<file path="src/rtl/scrambler_pkg.sv">
// rtl/scrambler_pkg.sv - shared constants, state encoding and 8-step keystream function
// Purpose: LFSR geometry for the 1 + x^14 + x^15 additive scrambler, the
// controller state enum, and lfsr_step8() which advances the LFSR eight bits
// (MSB first) while XORing a byte. No ports.
package scrambler_pkg;

  localparam int LFSR_W = 15;
  localparam int TAP_A  = 14;
  localparam int TAP_B  = 13;

  typedef enum logic [1:0] {
    ST_IDLE  = 2'd0,
    ST_RUN   = 2'd1,
    ST_DRAIN = 2'd2
  } state_e;

  // Returns {new_lfsr, scrambled_byte}; data_in[7] is scrambled first.
  function automatic logic [LFSR_W+7:0] lfsr_step8(input logic [LFSR_W-1:0] lfsr,
                                                   input logic [7:0]        data_in);
    logic [LFSR_W-1:0] l;
    logic [7:0]        o;
    logic              fb;
    l  = lfsr;
    o  = '0;
    fb = 1'b0;
    for (int i = 7; i >= 0; i--) begin
      fb   = l[TAP_A] ^ l[TAP_B];
      o[i] = data_in[i] ^ fb;
      l    = {l[LFSR_W-2:0], fb};
    end
    return {l, o};
  endfunction

endpackage

</file>
<file path="src/rtl/scrambler_lfsr8.sv">
// rtl/scrambler_lfsr8.sv - combinational 8-step keystream generator and byte XOR
// Purpose: purely combinational; the controller owns the LFSR register.
// Ports:
//   lfsr_i  current LFSR value
//   data_i  plaintext byte
//   lfsr_o  LFSR value after eight steps
//   data_o  scrambled byte
module scrambler_lfsr8
  import scrambler_pkg::*;
(
  input  logic [LFSR_W-1:0] lfsr_i,
  input  logic [7:0]        data_i,
  output logic [LFSR_W-1:0] lfsr_o,
  output logic [7:0]        data_o
);

  assign {lfsr_o, data_o} = lfsr_step8(lfsr_i, data_i);

endmodule

</file>
<file path="src/rtl/scrambler_ctrl.sv">
// rtl/scrambler_ctrl.sv - frame sequencer for the 15-bit additive scrambler
// Purpose: loads the LFSR on a start command, scrambles frame_len bytes through
// a single-stage valid/ready output register, flags the last byte and pulses
// done after the final output handshake.
// Optional feature macro: SCRAMBLER_CTRL_RESEED_EN (periodic reload of the
// start seed every RESEED_PERIOD accepted bytes).
// Ports:
//   clk, rst                 clock, asynchronous active-low reset
//   start, frame_len, seed   frame command (sampled only in IDLE)
//   s_valid, s_data, s_ready plaintext input stream
//   m_valid, m_data, m_last, m_ready  scrambled output stream
//   busy                     high in RUN and DRAIN
//   done                     one-cycle pulse at frame end
module scrambler_ctrl
  import scrambler_pkg::*;
#(
  parameter int                LEN_W         = 16,
  parameter logic [LFSR_W-1:0] DEFAULT_SEED  = 15'h00A9,
  parameter int                RESEED_PERIOD = 188
) (
  input  logic              clk,
  input  logic              rst,
  input  logic              start,
  input  logic [LEN_W-1:0]  frame_len,
  input  logic [LFSR_W-1:0] seed,
  input  logic              s_valid,
  input  logic [7:0]        s_data,
  output logic              s_ready,
  output logic              m_valid,
  output logic [7:0]        m_data,
  output logic              m_last,
  input  logic              m_ready,
  output logic              busy,
  output logic              done
);

  state_e            state_q, state_d;
  logic [LFSR_W-1:0] lfsr_q, lfsr_d;
  logic [LEN_W-1:0]  rem_q, rem_d;
  logic              m_valid_q, m_valid_d;
  logic [7:0]        m_data_q, m_data_d;
  logic              m_last_q, m_last_d;
  logic              done_q, done_d;

  logic [LFSR_W-1:0] lfsr_next;
  logic [7:0]        data_scr;
  logic              accept;
  logic              last_byte;

`ifdef SCRAMBLER_CTRL_RESEED_EN
  localparam int RC_W = (RESEED_PERIOD > 1) ? $clog2(RESEED_PERIOD) : 1;
  logic [LFSR_W-1:0] seed_q, seed_d;
  logic [RC_W-1:0]   rc_q, rc_d;
  logic              reseed_hit;
  assign reseed_hit = (rc_q == RC_W'(RESEED_PERIOD - 1));
`else
  logic unused_reseed_period;
  assign unused_reseed_period = ^RESEED_PERIOD;
`endif

  scrambler_lfsr8 u_lfsr8 (
    .lfsr_i (lfsr_q),
    .data_i (s_data),
    .lfsr_o (lfsr_next),
    .data_o (data_scr)
  );

  // Input may advance when the output stage is empty or being drained this cycle.
  assign s_ready   = (state_q == ST_RUN) && (!m_valid_q || m_ready);
  assign accept    = s_valid && s_ready;
  assign last_byte = (rem_q == LEN_W'(1));

  assign m_valid = m_valid_q;
  assign m_data  = m_data_q;
  assign m_last  = m_last_q;
  assign busy    = (state_q != ST_IDLE);
  assign done    = done_q;

  always_comb begin
    state_d   = state_q;
    lfsr_d    = lfsr_q;
    rem_d     = rem_q;
    m_valid_d = m_valid_q;
    m_data_d  = m_data_q;
    m_last_d  = m_last_q;
    done_d    = 1'b0;
`ifdef SCRAMBLER_CTRL_RESEED_EN
    seed_d    = seed_q;
    rc_d      = rc_q;
`endif

    unique case (state_q)
      ST_IDLE: begin
        if (start) begin
          if (frame_len != '0) begin
            lfsr_d  = seed;
            rem_d   = frame_len;
            state_d = ST_RUN;
`ifdef SCRAMBLER_CTRL_RESEED_EN
            seed_d  = seed;
            rc_d    = '0;
`endif
          end else begin
            done_d = 1'b1;
          end
        end
      end

      ST_RUN: begin
        if (accept) begin
          m_data_d  = data_scr;
          m_valid_d = 1'b1;
          m_last_d  = last_byte;
          lfsr_d    = lfsr_next;
          rem_d     = rem_q - LEN_W'(1);
`ifdef SCRAMBLER_CTRL_RESEED_EN
          // The triggering byte already used the old LFSR; the next one starts from the seed.
          if (reseed_hit) begin
            lfsr_d = seed_q;
            rc_d   = '0;
          end else begin
            rc_d   = rc_q + RC_W'(1);
          end
`endif
          if (last_byte) state_d = ST_DRAIN;
        end else if (m_ready) begin
          m_valid_d = 1'b0;
          m_last_d  = 1'b0;
        end
      end

      ST_DRAIN: begin
        if (m_valid_q && m_ready) begin
          m_valid_d = 1'b0;
          m_last_d  = 1'b0;
          if (m_last_q) begin
            done_d  = 1'b1;
            state_d = ST_IDLE;
          end
        end
      end

      default: state_d = ST_IDLE;
    endcase
  end

  always_ff @(posedge clk or negedge rst) begin
    if (!rst) begin
      state_q   <= ST_IDLE;
      lfsr_q    <= DEFAULT_SEED;
      rem_q     <= '0;
      m_valid_q <= 1'b0;
      m_data_q  <= '0;
      m_last_q  <= 1'b0;
      done_q    <= 1'b0;
`ifdef SCRAMBLER_CTRL_RESEED_EN
      seed_q    <= DEFAULT_SEED;
      rc_q      <= '0;
`endif
    end else begin
      state_q   <= state_d;
      lfsr_q    <= lfsr_d;
      rem_q     <= rem_d;
      m_valid_q <= m_valid_d;
      m_data_q  <= m_data_d;
      m_last_q  <= m_last_d;
      done_q    <= done_d;
`ifdef SCRAMBLER_CTRL_RESEED_EN
      seed_q    <= seed_d;
      rc_q      <= rc_d;
`endif
    end
  end

endmodule
</file>
<file path="config.mk">
export PLATFORM = ihp-sg13g2
export DESIGN_NAME = scrambler_ctrl
export DESIGN_NICKNAME = d
export VERILOG_FILES = /design/src/rtl/scrambler_pkg.sv /design/src/rtl/scrambler_lfsr8.sv /design/src/rtl/scrambler_ctrl.sv
export SDC_FILE = /design/constraint.sdc
export NUM_CORES = 1
export LEC_CHECK = 0
export BUFFER_PORTS_ARGS = -buffer_cell sg13g2_buf_4
export CORE_MARGIN = 25
export CORE_UTILIZATION = 51
export CTS_BUF_LIST = sg13g2_buf_4 sg13g2_buf_8
export DETAILED_ROUTE_END_ITERATION = 8
export PLACE_DENSITY_LB_ADDON = 0.2
export SYNTH_ARGS = -nofsm -noshare
export SYNTH_HDL_FRONTEND = slang
export SYNTH_HIERARCHICAL = 1
export SYNTH_SLANG_ARGS = --single-unit
</file>
<file path="constraint.sdc">
create_clock -name clk -period 1.2 [get_ports clk]
set_clock_uncertainty 0.15 [all_clocks]
set_input_delay 0 -clock clk [delete_from_list [all_inputs] [get_ports clk]]
set_output_delay 0 -clock clk [all_outputs]
set_load 0.01 [all_outputs]
</file>
==> summary.md, run 1 <==
| Metric | Value |
|---|---|
| Status | complete, but fails checks |
| Failing checks | negative setup slack |
| Routed WL per cell | between 20 and 30 um |
| Setup TNS | -2920 ps |
| Largest net degree at the start of global routing | 9 |
| DRT Metal2 WL | 6.54 mm |
| Slew Viols, Final | 0 |
| Grt total ovfl | 0 |
| Finished Layout Cells | 437 |
| Share of the yosys chip area belonging to registers | 0.464 |
| Relative slew slack | 0.901 |
| Distinct cells, synth | 30 |
| Simple-Gate Fraction of Synth Area | 0.166 |
| DR vias | roughly 2600 |
| Initial Util | 0.541 |
| Root Driver | buf_4 |
| Place WS | -72.3 ps |
| Core area | 8580 sq um |
| WL Metal3 | between 4 and 5 mm |
| DRT Pass-1 Iters | 4 |
| Avg Inst Size Synth | approximately 17 sq um |
| Metal4 WL post-DR | 561 um |
| Die width | around 150 um |
| Final WL | between 10 and 15 mm |
| Final worst-path cycle share | 1.11 |
| Maximum level of the CTS H-tree | 3 |
| Xor/xnor share of the synthesized area | 0.0500 |
| HPWL Detailed | around 7.9 mm |
| Post-DP Area | 5810 sq um |
| Well Taps | 0 |
| Crit path kind | flip-flop to flip-flop |
| CTS tree | built |
| Max-fanout violation count | 0 |
| Fmax | about 750 MHz |
| Area growth syn-to-layout | 50.7% |
| Required time of the worst setup path | 1140 ps |
| HP Class | primary input to flip-flop |
| # DRC | 0 |
| Drt initial violations | between 200 and 250 |
| Vias in the first global route | 2620 |
| Design Area, Final | roughly 7000 sq um |
| Syn nets | 311 |
| CP endpoint kind | flip-flop |
| Total track usage | 0.0725 |
| Gpl congestion | between 0.4 and 0.5 |
| Max layer used | Metal4 |
| Largest family of logic cells by synthesized area | simple AND/OR/NAND/NOR gates |
| Max cap viols | 0 |
| Tightest Pin Transition | between 200 and 250 ps |
| Layout Nets | 476 |
| Power Density | between 800 and 900 nW/um^2 |
| Std-Cell Rows | 24 |
| Clk buf depth | 2 |
| Via-to-Cell Ratio | 5.88 |
| Clk pin slew, worst setup/hold paths | 50 ps |
| Post-route core utilization | 0.816 |
| Static Leak | around 170 nW |
| Ratio of cells with drive above 1 in the final layout | 0.270 |
| Die area | roughly 21000 sq um |
| Die height | between 100 and 150 um |
| Final hold vios | 0 |
| Worst setup margin | -134 ps |
| Worst Path Arrival | 1280 ps |
| Max VDD drop | between 8 and 9 mV |
| Final min period | ~1300 ps |
| Area fraction in compound gates after synthesis | 0.113 |
| Mux share of post-synthesis cell area | 0.137 |
| Cell area after synthesis | about 4600 sq um |
| First-pass GRT wire length | ~17 mm |
| Initial antenna violation count | 0 |
| Worst-Skew Late Latency | ~230 ps |
| Dpl cells | between 300 and 400 |
| Io pins | 57 |
| Setup violators final | 35 |
| Crit Path Max Fanout | 6 |
| Diode count | 0 |
| Synth warn | 4 |
| Register bit total from synthesis | between 40 and 50 |
| Post-route ant nets | 0 |
| RSZ-0062 raised after global routing | yes |
| IO buf count | 56 |
| Clk sinks | 44 |
| Cts bufs inserted | 9 |
| Mapped Cells | between 200 and 300 |
| Startpoint Class | flip-flop |
==> worst paths after layout <==
path / start / end / slack (ps) / cells after the start
max in group asynchronous: rst / lfsr_q[9] / 330 / 4
worst min register to register: lfsr_q[5] / lfsr_q[5] / 160 / 2
min in group asynchronous: rst / m_valid / 200 / 2
worst min-delay path: frame_len[3] / done / 30 / 6
worst max register to register: state_q[0] / lfsr_q[7] / -130 / 7
worst max-delay path: state_q[0] / lfsr_q[7] / -130 / 7
==> cell usage after synthesis <==
cell type | count | area (sq um)
nor4_1 | 6 | 65.3
buf_2 | 1 | 9.07
a221oi_1 | 1 | 14.5
and3_2 | 1 | 12.7
mux2_1 | 35 | 635
dfrbpq_1 | 44 | 2160
nor3_2 | 1 | 16.3
a22oi_1 | 9 | 97.6
or2_1 | 1 | 9.07
nor3_1 | 3 | 27.2
nor4_2 | 2 | 43.5
nand4_1 | 2 | 21.8
buf_8 | 3 | 70.8
nor2_1 | 9 | 65.3
nand2_1 | 17 | 123
nand3_1 | 17 | 154
nor2b_1 | 6 | 54.4
o21ai_1 | 26 | 236
or4_1 | 4 | 58.1
buf_1 | 13 | 94.3
nand2b_1 | 6 | 54.4
inv_1 | 17 | 92.5
nand2_2 | 1 | 10.9
nand3b_1 | 2 | 25.4
a21oi_1 | 11 | 99.8
and2_1 | 2 | 18.1
buf_4 | 4 | 58.1
or3_1 | 1 | 12.7
xor2_1 | 16 | 232
a21o_1 | 6 | 76.2
==> worst max-delay path, cell delays in order, from the launching register on <==
cell and delay [ps]:
dfrbpq_2 220, or2_1 100, nor2b_2 40, a221oi_1 230
buf_1 170, buf_4 130, nand3_1 100, o21ai_1 70
==> timing repair <==
action	4_1_cts	5_1_grt
resized for setup	15	18
pin swaps	20	9
hold endpoints to repair	49	0
endpoints found under the setup margin	43	43
hold buffers	43	0
setup buffers	6	7
==> cell type report <==
type                            instances  area (sq um)
Clock buffer                            9           131
Clock inverter                          7          38.1
Fill cell                             311          1580
Inverter                               17          92.5
Multi-Input combinational cell        185          2250
Sequential cell                        44          2160
Timing Repair Buffer                  175          2330
==> sequential cells by signal (all words and copies together) (netlist names) <==
register,flops
rem_q,16
m_data,8
m_last,1
lfsr_q,15
state_q,2
m_valid,1
done,1
==> through the flow <==
step                      hold WS [ps]  power, mW
final                             28.4       5.85
after global routing              28.9       6.17
after CTS                         15.8       5.73
after detailed placement          34.4       4.93
after global placement            36.6       4.87
after floorplan                  -53.0       4.29
==> routing by layer <==
layer,global-route usage,up-vias
Metal3,0.0979,94
Metal1,-,1305
Metal2,0.203,1170
Metal4,0.00170,0
Metal5,0,-
==> logic make-up (layout without fill, tap and decap cells) <==
logic type,Yosys count,after routing
AOI/OAI and AO/OA,53,53
muxes,35,35
and+or+nand+nor,81,81
DFF,44,44
buffers and inverters,38,208
xor gates and xnor gates,16,16
==> cell usage in the layout, fill, tap and decap left out <==
cell / synthesis / routed
buf_4: 4 / 73
buf_1: 13 / 48
dlygate4sd3_1: 0 / 43
dfrbpq_1: 44 / 40
mux2_1: 35 / 35
o21ai_1: 26 / 26
inv_1: 17 / 24
nand3_1: 17 / 17
xor2_1: 16 / 16
nand2_1: 17 / 14
buf_2: 1 / 10
a22oi_1: 9 / 9
buf_8: 3 / 9
nor2_1: 9 / 8
nand2b_1: 6 / 6
a21o_1: 6 / 6
a21oi_1: 11 / 6
a21oi_2: 0 / 5
nor4_1: 6 / 4
or4_1: 4 / 4
nand2_2: 1 / 4
nor4_2: 2 / 4
dfrbpq_2: 0 / 4
nor2b_2: 0 / 3
nor2b_1: 6 / 3
nand4_1: 2 / 2
nor3_2: 1 / 2
nand3b_1: 2 / 2
nor3_1: 3 / 2
and2_2: 0 / 1
or2_1: 1 / 1
and3_2: 1 / 1
a221oi_1: 1 / 1
or3_1: 1 / 1
and2_1: 2 / 1
nor2_2: 0 / 1
buf_16: 0 / 1
==> power by group <==
group	switching (mW)	internal (mW)
Sequential	0.288	2.85
Combinational	0.875	1.16
Clock	0.370	0.294
Total	1.53	4.31
No activity file was read; power rests on OpenSTA's default activity.
==> inputs of run 2 (changes only) <==
--- a/config.mk
+++ b/config.mk
@@ -11,6 +11,7 @@
 export CTS_BUF_LIST = sg13g2_buf_4 sg13g2_buf_8
 export DETAILED_ROUTE_END_ITERATION = 8
 export PLACE_DENSITY_LB_ADDON = 0.2
+export SKIP_CTS_REPAIR_TIMING = 1
 export SYNTH_ARGS = -nofsm -noshare
 export SYNTH_HDL_FRONTEND = slang
 export SYNTH_HIERARCHICAL = 1
==> run 2 against run 1 <==
Effect of this change:
- the run ends with negative hold slack, negative setup slack unresolved
- global-route usage down 0.95 points
- worst hold slack worse by 230 ps
- sequential power about the same
- combinational power down 3%
- clock-buffer cell count unchanged
- register-to-register slack about the same
- sequential share of layout area up 0.58 points
- final cell count down 2.1%
- power down 1.3%
- clock power down 2%
- largest power group unchanged
- highest routed layer is now Metal5
==> summary.md, run 2 (synthesis results as in run 1) <==
| Metric | Value |
|---|---|
| Relative slew slack | 0.898 |
| HP Class | primary input to flip-flop |
| Drt initial violations | 192 |
| Die area | around 21000 sq um |
| Core area | 8580 sq um |
| Worst setup margin | -136 ps |
| Number of flip-flops in the largest register | 16 |
| Fmax | between 700 and 800 MHz |
| Worst Path Arrival | roughly 1300 ps |
| Largest net degree at the start of global routing | 9 |
| CP cell instances | or2_1 -> nor2b_2 -> a221oi_1 -> buf_4 -> buf_8 -> nand3_1 -> nand3_1 |
| Area growth syn-to-layout | 47.9% |
| Largest register by flop count | rem_q |
| Setup TNS | -2980 ps |
| Metal4 WL post-DR | 501 um |
| Initial antenna violation count | 0 |
| IO buf count | 56 |
| Design Area, Final | between 6000 and 7000 sq um |
| Initial Util | 0.541 |
| Clk sinks | 44 |
| Cts bufs inserted | 9 |
| # DRC | 0 |
| Max cap viols | 0 |
| Diode count | 0 |
| Max VDD drop | 6.31 mV |
| CP max stage delay | roughly 220 ps |
| Final WL | around 11 mm |
| Crit path kind | flip-flop to flip-flop |
| Most common cell after layout, fill and taps aside | buf_4 |
| DR vias | approximately 2500 |
| Ratio of cells with drive above 1 in the final layout | 0.273 |
| CTS tree | built |
| Post-DP Area | roughly 5800 sq um |
| Fill cell count | 336 |
| CP endpoint kind | flip-flop |
| Layout Nets | between 400 and 500 |
| Post-route ant nets | 0 |
| Hold WS | -200 ps |
| Gpl congestion | just under 0.5 |
| Final hold vios | 2 |
| HPWL Detailed | 7.92 mm |
| Failing checks | negative hold slack, negative setup slack |
| Static Leak | 174 nW |
| Top cell family by delay on the critical path | simple AND/OR/NAND/NOR gates |
| Io pins | 57 |
| Cell mode on critical path | nand3_1 |
| DRT Metal2 WL | approximately 6.3 mm |
| Final min period | 1340 ps |
| Buf/Inv on CP | 2 |
| Status | complete, but fails checks |
| Tightest Pin Transition | about 260 ps |
| Required time of the worst setup path | roughly 1200 ps |
| Vias in the first global route | roughly 2400 |
| Setup violators final | 34 |
| CP max-delay cell | dfrbpq_2 |
| Root Driver | buf_4 |
| Startpoint Class | flip-flop |
| Power Density | between 800 and 900 nW/um^2 |
| Std-Cell Rows | 24 |
| Post-route core utilization | 0.801 |
| First-pass GRT wire length | 15.3 mm |
| Grt total ovfl | 0 |
| Well Taps | 0 |
| WL Metal3 | 4.23 mm |
| RSZ-0062 raised after global routing | yes |
| Die height | between 100 and 150 um |
| Max-fanout violation count | 0 |
| Clk pin slew, worst setup/hold paths | 50 ps |
| Die width | between 100 and 150 um |
| DRT Pass-1 Iters | 4 |
| Slew Viols, Final | 0 |
| Via-to-Cell Ratio | 5.88 |
| Crit Path Max Fanout | 8 |
| Total track usage | 0.0629 |
| Routed WL per cell | 25.8 um |
| Worst-Skew Late Latency | approximately 230 ps |
| Clk buf depth | 2 |
| Most frequent cells in the layout | buf_4 (73), dlygate4sd3_1 (42), dfrbpq_1 (40), buf_1 (40), mux2_1 (35) |
| Final worst-path cycle share | 1.11 |
| Maximum level of the CTS H-tree | 3 |
[run 2: changes by cell type in the layout (fill, tap and decap cells not counted)]
cell and delta:
buf_1 -8, a21oi_1 +1, buf_2 +2, nor2_1 -1
buf_16 -1, dlygate4sd3_1 -1, and2_1 +1, buf_8 -1
a21oi_2 -1, and2_2 -1, nor2_2 +1
[run 2: power by group]
part / internal (mW) / switching (mW)
clock: 0.294 / 0.358
sequential: 2.85 / 0.287
combinational: 1.14 / 0.841
total: 4.29 / 1.49
[run 2: worst paths after layout]
kind	start	cells past startpoint	endpoint	slack, ps
min in group asynchronous	rst	2	m_valid	200
worst min register to register	lfsr_q[5]	2	lfsr_q[5]	160
worst max-delay path	state_q[0]	7	rem_q[0]	-140
worst max register to register	state_q[0]	7	rem_q[0]	-140
max in group asynchronous	rst	4	m_data[1]	340
worst min-delay path	start	3	done	-200
[run 2: worst min-delay path, cell delays in order]
cell	delay, ps
buf_4	60
nand3_1	40
o21ai_1	40
[run 2: area by class of cell]
cell class | instances | area, sq um | share of cell area
Timing Repair Buffer | 166 | 2200 | 0.321
Inverter | 17 | 92.5 | 0.0135
Clock buffer | 9 | 131 | 0.0190
Sequential cell | 44 | 2160 | 0.315
Clock inverter | 7 | 38.1 | 0.00555
Multi-Input combinational cell | 185 | 2240 | 0.327
[run 2: per-stage QoR]
stage | setup WS (ps) | hold WS (ps) | power [mW] | cells
after floorplan | -0.0801 | -53.0 | 4.29 | 267
after global placement | -56.1 | 36.6 | 4.87 | 365
after detailed placement | -72.3 | 34.4 | 4.93 | 365
after CTS | -105 | -211 | 5.59 | 381
after global routing | -179 | -217 | 6.09 | 428
final | -136 | -200 | 5.77 | 428
[run 2: metal layers]
layer / GRT usage / vias to the layer above / part of all wire
Metal4: 0.000852 / 6 / 0.045
Metal1: - / 1291 / -
Metal5: 0 / - / 0.0047
Metal3: 0.0933 / 78 / 0.38
Metal2: 0.166 / 1142 / 0.57
==> inputs of run 3 (changes only) <==
--- a/config.mk
+++ b/config.mk
@@ -5,9 +5,10 @@
 export SDC_FILE = /design/constraint.sdc
 export NUM_CORES = 1
 export LEC_CHECK = 0
+export ABC_AREA = 1
 export BUFFER_PORTS_ARGS = -buffer_cell sg13g2_buf_4
 export CORE_MARGIN = 25
-export CORE_UTILIZATION = 51
+export CORE_UTILIZATION = 52
 export CTS_BUF_LIST = sg13g2_buf_4 sg13g2_buf_8
 export DETAILED_ROUTE_END_ITERATION = 8
 export PLACE_DENSITY_LB_ADDON = 0.2
==> run 3 against run 2 <==
Effect of this change:
- the run ends with negative setup slack unresolved
- sequential cell count unchanged
- non-clock buffer count down 6
- largest power group unchanged
- critical endpoint is now lfsr_q[7]
- critical path type unchanged
- sequential share of layout area down 1.8 points
- sequential power about the same
- via count up 19%
- register-to-register slack better by 50 ps
==> summary.md, run 3 <==
| Metric | Value |
|---|---|
| Status | complete, but fails checks |
| Failing checks | negative setup slack |
| Distinct cells, synth | 23 |
| Ranking of synthesized cells by area | dfrbpq_1 (44%), nand2_1 (13%), o21ai_1 (7.9%) |
| Top-count cell post-synth | nand2_1 |
| Avg Inst Size Synth | around 13 sq um |
| Vias in the first global route | between 2000 and 3000 |
| Max VDD drop | ~8 mV |
| Max cap viols | 0 |
| # DRC | 0 |
| Crit path kind | flip-flop to flip-flop |
| Most frequent cells in the layout | nand2_1 (73), buf_4 (68), inv_1 (57), o21ai_1 (43), dlygate4sd3_1 (43) |
| Well Taps | 0 |
| RSZ-0062 raised after global routing | yes |
| Drt initial violations | 279 |
| Relative slew slack | 0.917 |
| Grt total ovfl | 0 |
| Share of the yosys chip area belonging to registers | 0.437 |
| Crit Path Max Fanout | 6 |
| HPWL Detailed | around 8.3 mm |
| Startpoint Class | flip-flop |
| Diode count | 0 |
| Dpl cells | approximately 470 |
| Area of the multi-input gates | 2430 sq um |
| CP endpoint kind | flip-flop |
| Largest net degree at the start of global routing | 9 |
| Most common cell after layout, fill and taps aside | nand2_1 |
| Die height | around 150 um |
| Mux share of post-synthesis cell area | 0.0294 |
| Final WL | 12.2 mm |
| Setup TNS | -811 ps |
| Via-to-Cell Ratio | between 5 and 6 |
| Final hold vios | 0 |
| Clk pin slew, worst setup/hold paths | roughly 50 ps |
| Static Leak | about 180 nW |
| Finished Layout Cells | ~530 |
| Syn nets | about 420 |
| DR vias | 3000 |
| Area leader, netlist | dfrbpq_1 |
| Top_reg_cell synth | dfrbpq_1 |
| Mapped Cells | 380 |
| Hold WS | approximately 54 ps |
| Routed WL per cell | approximately 23 um |
| Synth warn | 4 |
| Cts bufs inserted | 9 |
| Max-fanout violation count | 0 |
| Gpl congestion | approximately 0.51 |
| Register area | 2160 sq um |
| DRT Metal2 WL | around 6.6 mm |
| Register bit total from synthesis | 44 |
| Initial antenna violation count | 0 |
| Die width | between 100 and 150 um |
| CP max stage delay | between 150 and 200 ps |
| Layout Nets | about 570 |
| Power Density | approximately 830 nW/um^2 |
| CP cell instances | nor2_2 -> nand3_1 -> nor2_2 -> nand2_2 -> nand2_2 -> buf_8 -> buf_1 -> a21oi_1 -> a21oi_1 |
| Area fraction in compound gates after synthesis | 0.122 |
| Number of flip-flops in the largest register | 16 |
| CTS tree | built |
| Initial Util | 0.541 |
| Top cells by count, synth | nand2_1 (91), inv_1 (54), dfrbpq_1 (44), o21ai_1 (43), nor2_1 (30) |
| IO buf count | 56 |
| Core area | between 9000 and 10000 sq um |
| DRT Pass-1 Iters | 4 |
| Tightest Pin Transition | around 210 ps |
| HP Class | primary input to flip-flop |
| First-pass GRT wire length | between 15 and 20 mm |
| Final min period | ~1300 ps |
| Std-Cell Rows | 25 |
| Post-DP Area | around 6000 sq um |
| Largest family of logic cells by synthesized area | simple AND/OR/NAND/NOR gates |
| CP max-delay cell | dfrbpq_1 |
| Die area | 21700 sq um |
| Worst Path Arrival | approximately 1300 ps |
| Area growth syn-to-layout | 47.4% |
| Clk sinks | 44 |
| Clk buf depth | 2 |
| Total track usage | 0.0656 |
| Slew Viols, Final | 0 |
| Share of the synthesized area in the top cell type | 0.437 |
| Fmax | ~780 MHz |
| Final worst-path cycle share | 1.07 |
| Worst-Skew Late Latency | between 200 and 250 ps |
| Setup violators final | 23 |
| Required time of the worst setup path | 1160 ps |
| Ratio of cells with drive above 1 in the final layout | 0.248 |
| Fill cell count | around 380 |
| Cell area after synthesis | just under 5000 sq um |
| Maximum level of the CTS H-tree | 3 |
| WL Metal3 | 4.59 mm |
| Reg2reg setup slack | -90 ps |
| Root Driver | buf_4 |
| Metal4 WL post-DR | about 940 um |
| Post-route ant nets | 0 |
| Design Area, Final | just over 7000 sq um |
| Simple-Gate Fraction of Synth Area | 0.287 |
| Io pins | 57 |
| Largest register by flop count | rem_q |
| Worst setup margin | -89.8 ps |
| Xor/xnor share of the synthesized area | 0.0265 |
## run 3: cell types whose count changed after synthesis, sizes merged, moves of 7 or more
cell and change:
xnor2 +9, nand2b +10, o21ai +17, mux2 -27, a21oi +11, xor2 -16, nor2 +24, inv +37
a22oi -8, nor4 -7, nand2 +76
## run 3: path summary, 6_finish.rpt
check / from / to / cells past startpoint
worst max-delay path: state_q[1] / lfsr_q[7] / 9
worst min-delay path: m_ready / m_valid / 6
worst max register to register: state_q[1] / lfsr_q[7] / 9
worst min register to register: lfsr_q[4] / lfsr_q[4] / 2
max in group asynchronous: rst / lfsr_q[14] / 4
min in group asynchronous: rst / rem_q[11] / 2
## run 3: stage by stage
stage	setup WS, ps	util	power [mW]
after global routing	-158	0.797	6.40
after detailed placement	-73.0	0.662	5.05
after global placement	20.2	0.662	4.99
final	-89.8	0.797	6.01
after floorplan	79.5	-	4.36
after CTS	-85.7	0.679	5.68
## run 3: cell type report
class / instances / share of cell area
flip-flops and latches: 44 / 0.297
clock buffers: 9 / 0.0180
clock inverters: 4 / 0.00299
multi-input cells: 261 / 0.334
repair buffers: 160 / 0.307
inverters: 54 / 0.0412
## run 3: cell families after synthesis
group	count (synthesis)
flops	44
mux	8
xor+xnor	9
compound gates	66
buf+inv	75
simple gates	178
## run 3: worst max-delay path, delay by kind of cell (launching register included)
family	cells	cell delay, ps
and+or+nand+nor	5	480
buffers and inverters	2	210
DFF	1	190
AOI/OAI and AO/OA	2	120
## run 3: metal layers
metal / vias up / share of wire / GRT usage
Metal5: - / 0 / 0
Metal4: 0 / 0.077 / 0
Metal3: 143 / 0.38 / 0.0989
Metal2: 1324 / 0.54 / 0.172
Metal1: 1533 / - / -
## run 3: report_power, final
| part | internal, mW | switching [mW] | total (mW) |
|---|---|---|---|
| logic | 1.12 | 1.10 | 2.22 |
| registers | 2.84 | 0.327 | 3.16 |
| clock network | 0.286 | 0.344 | 0.630 |
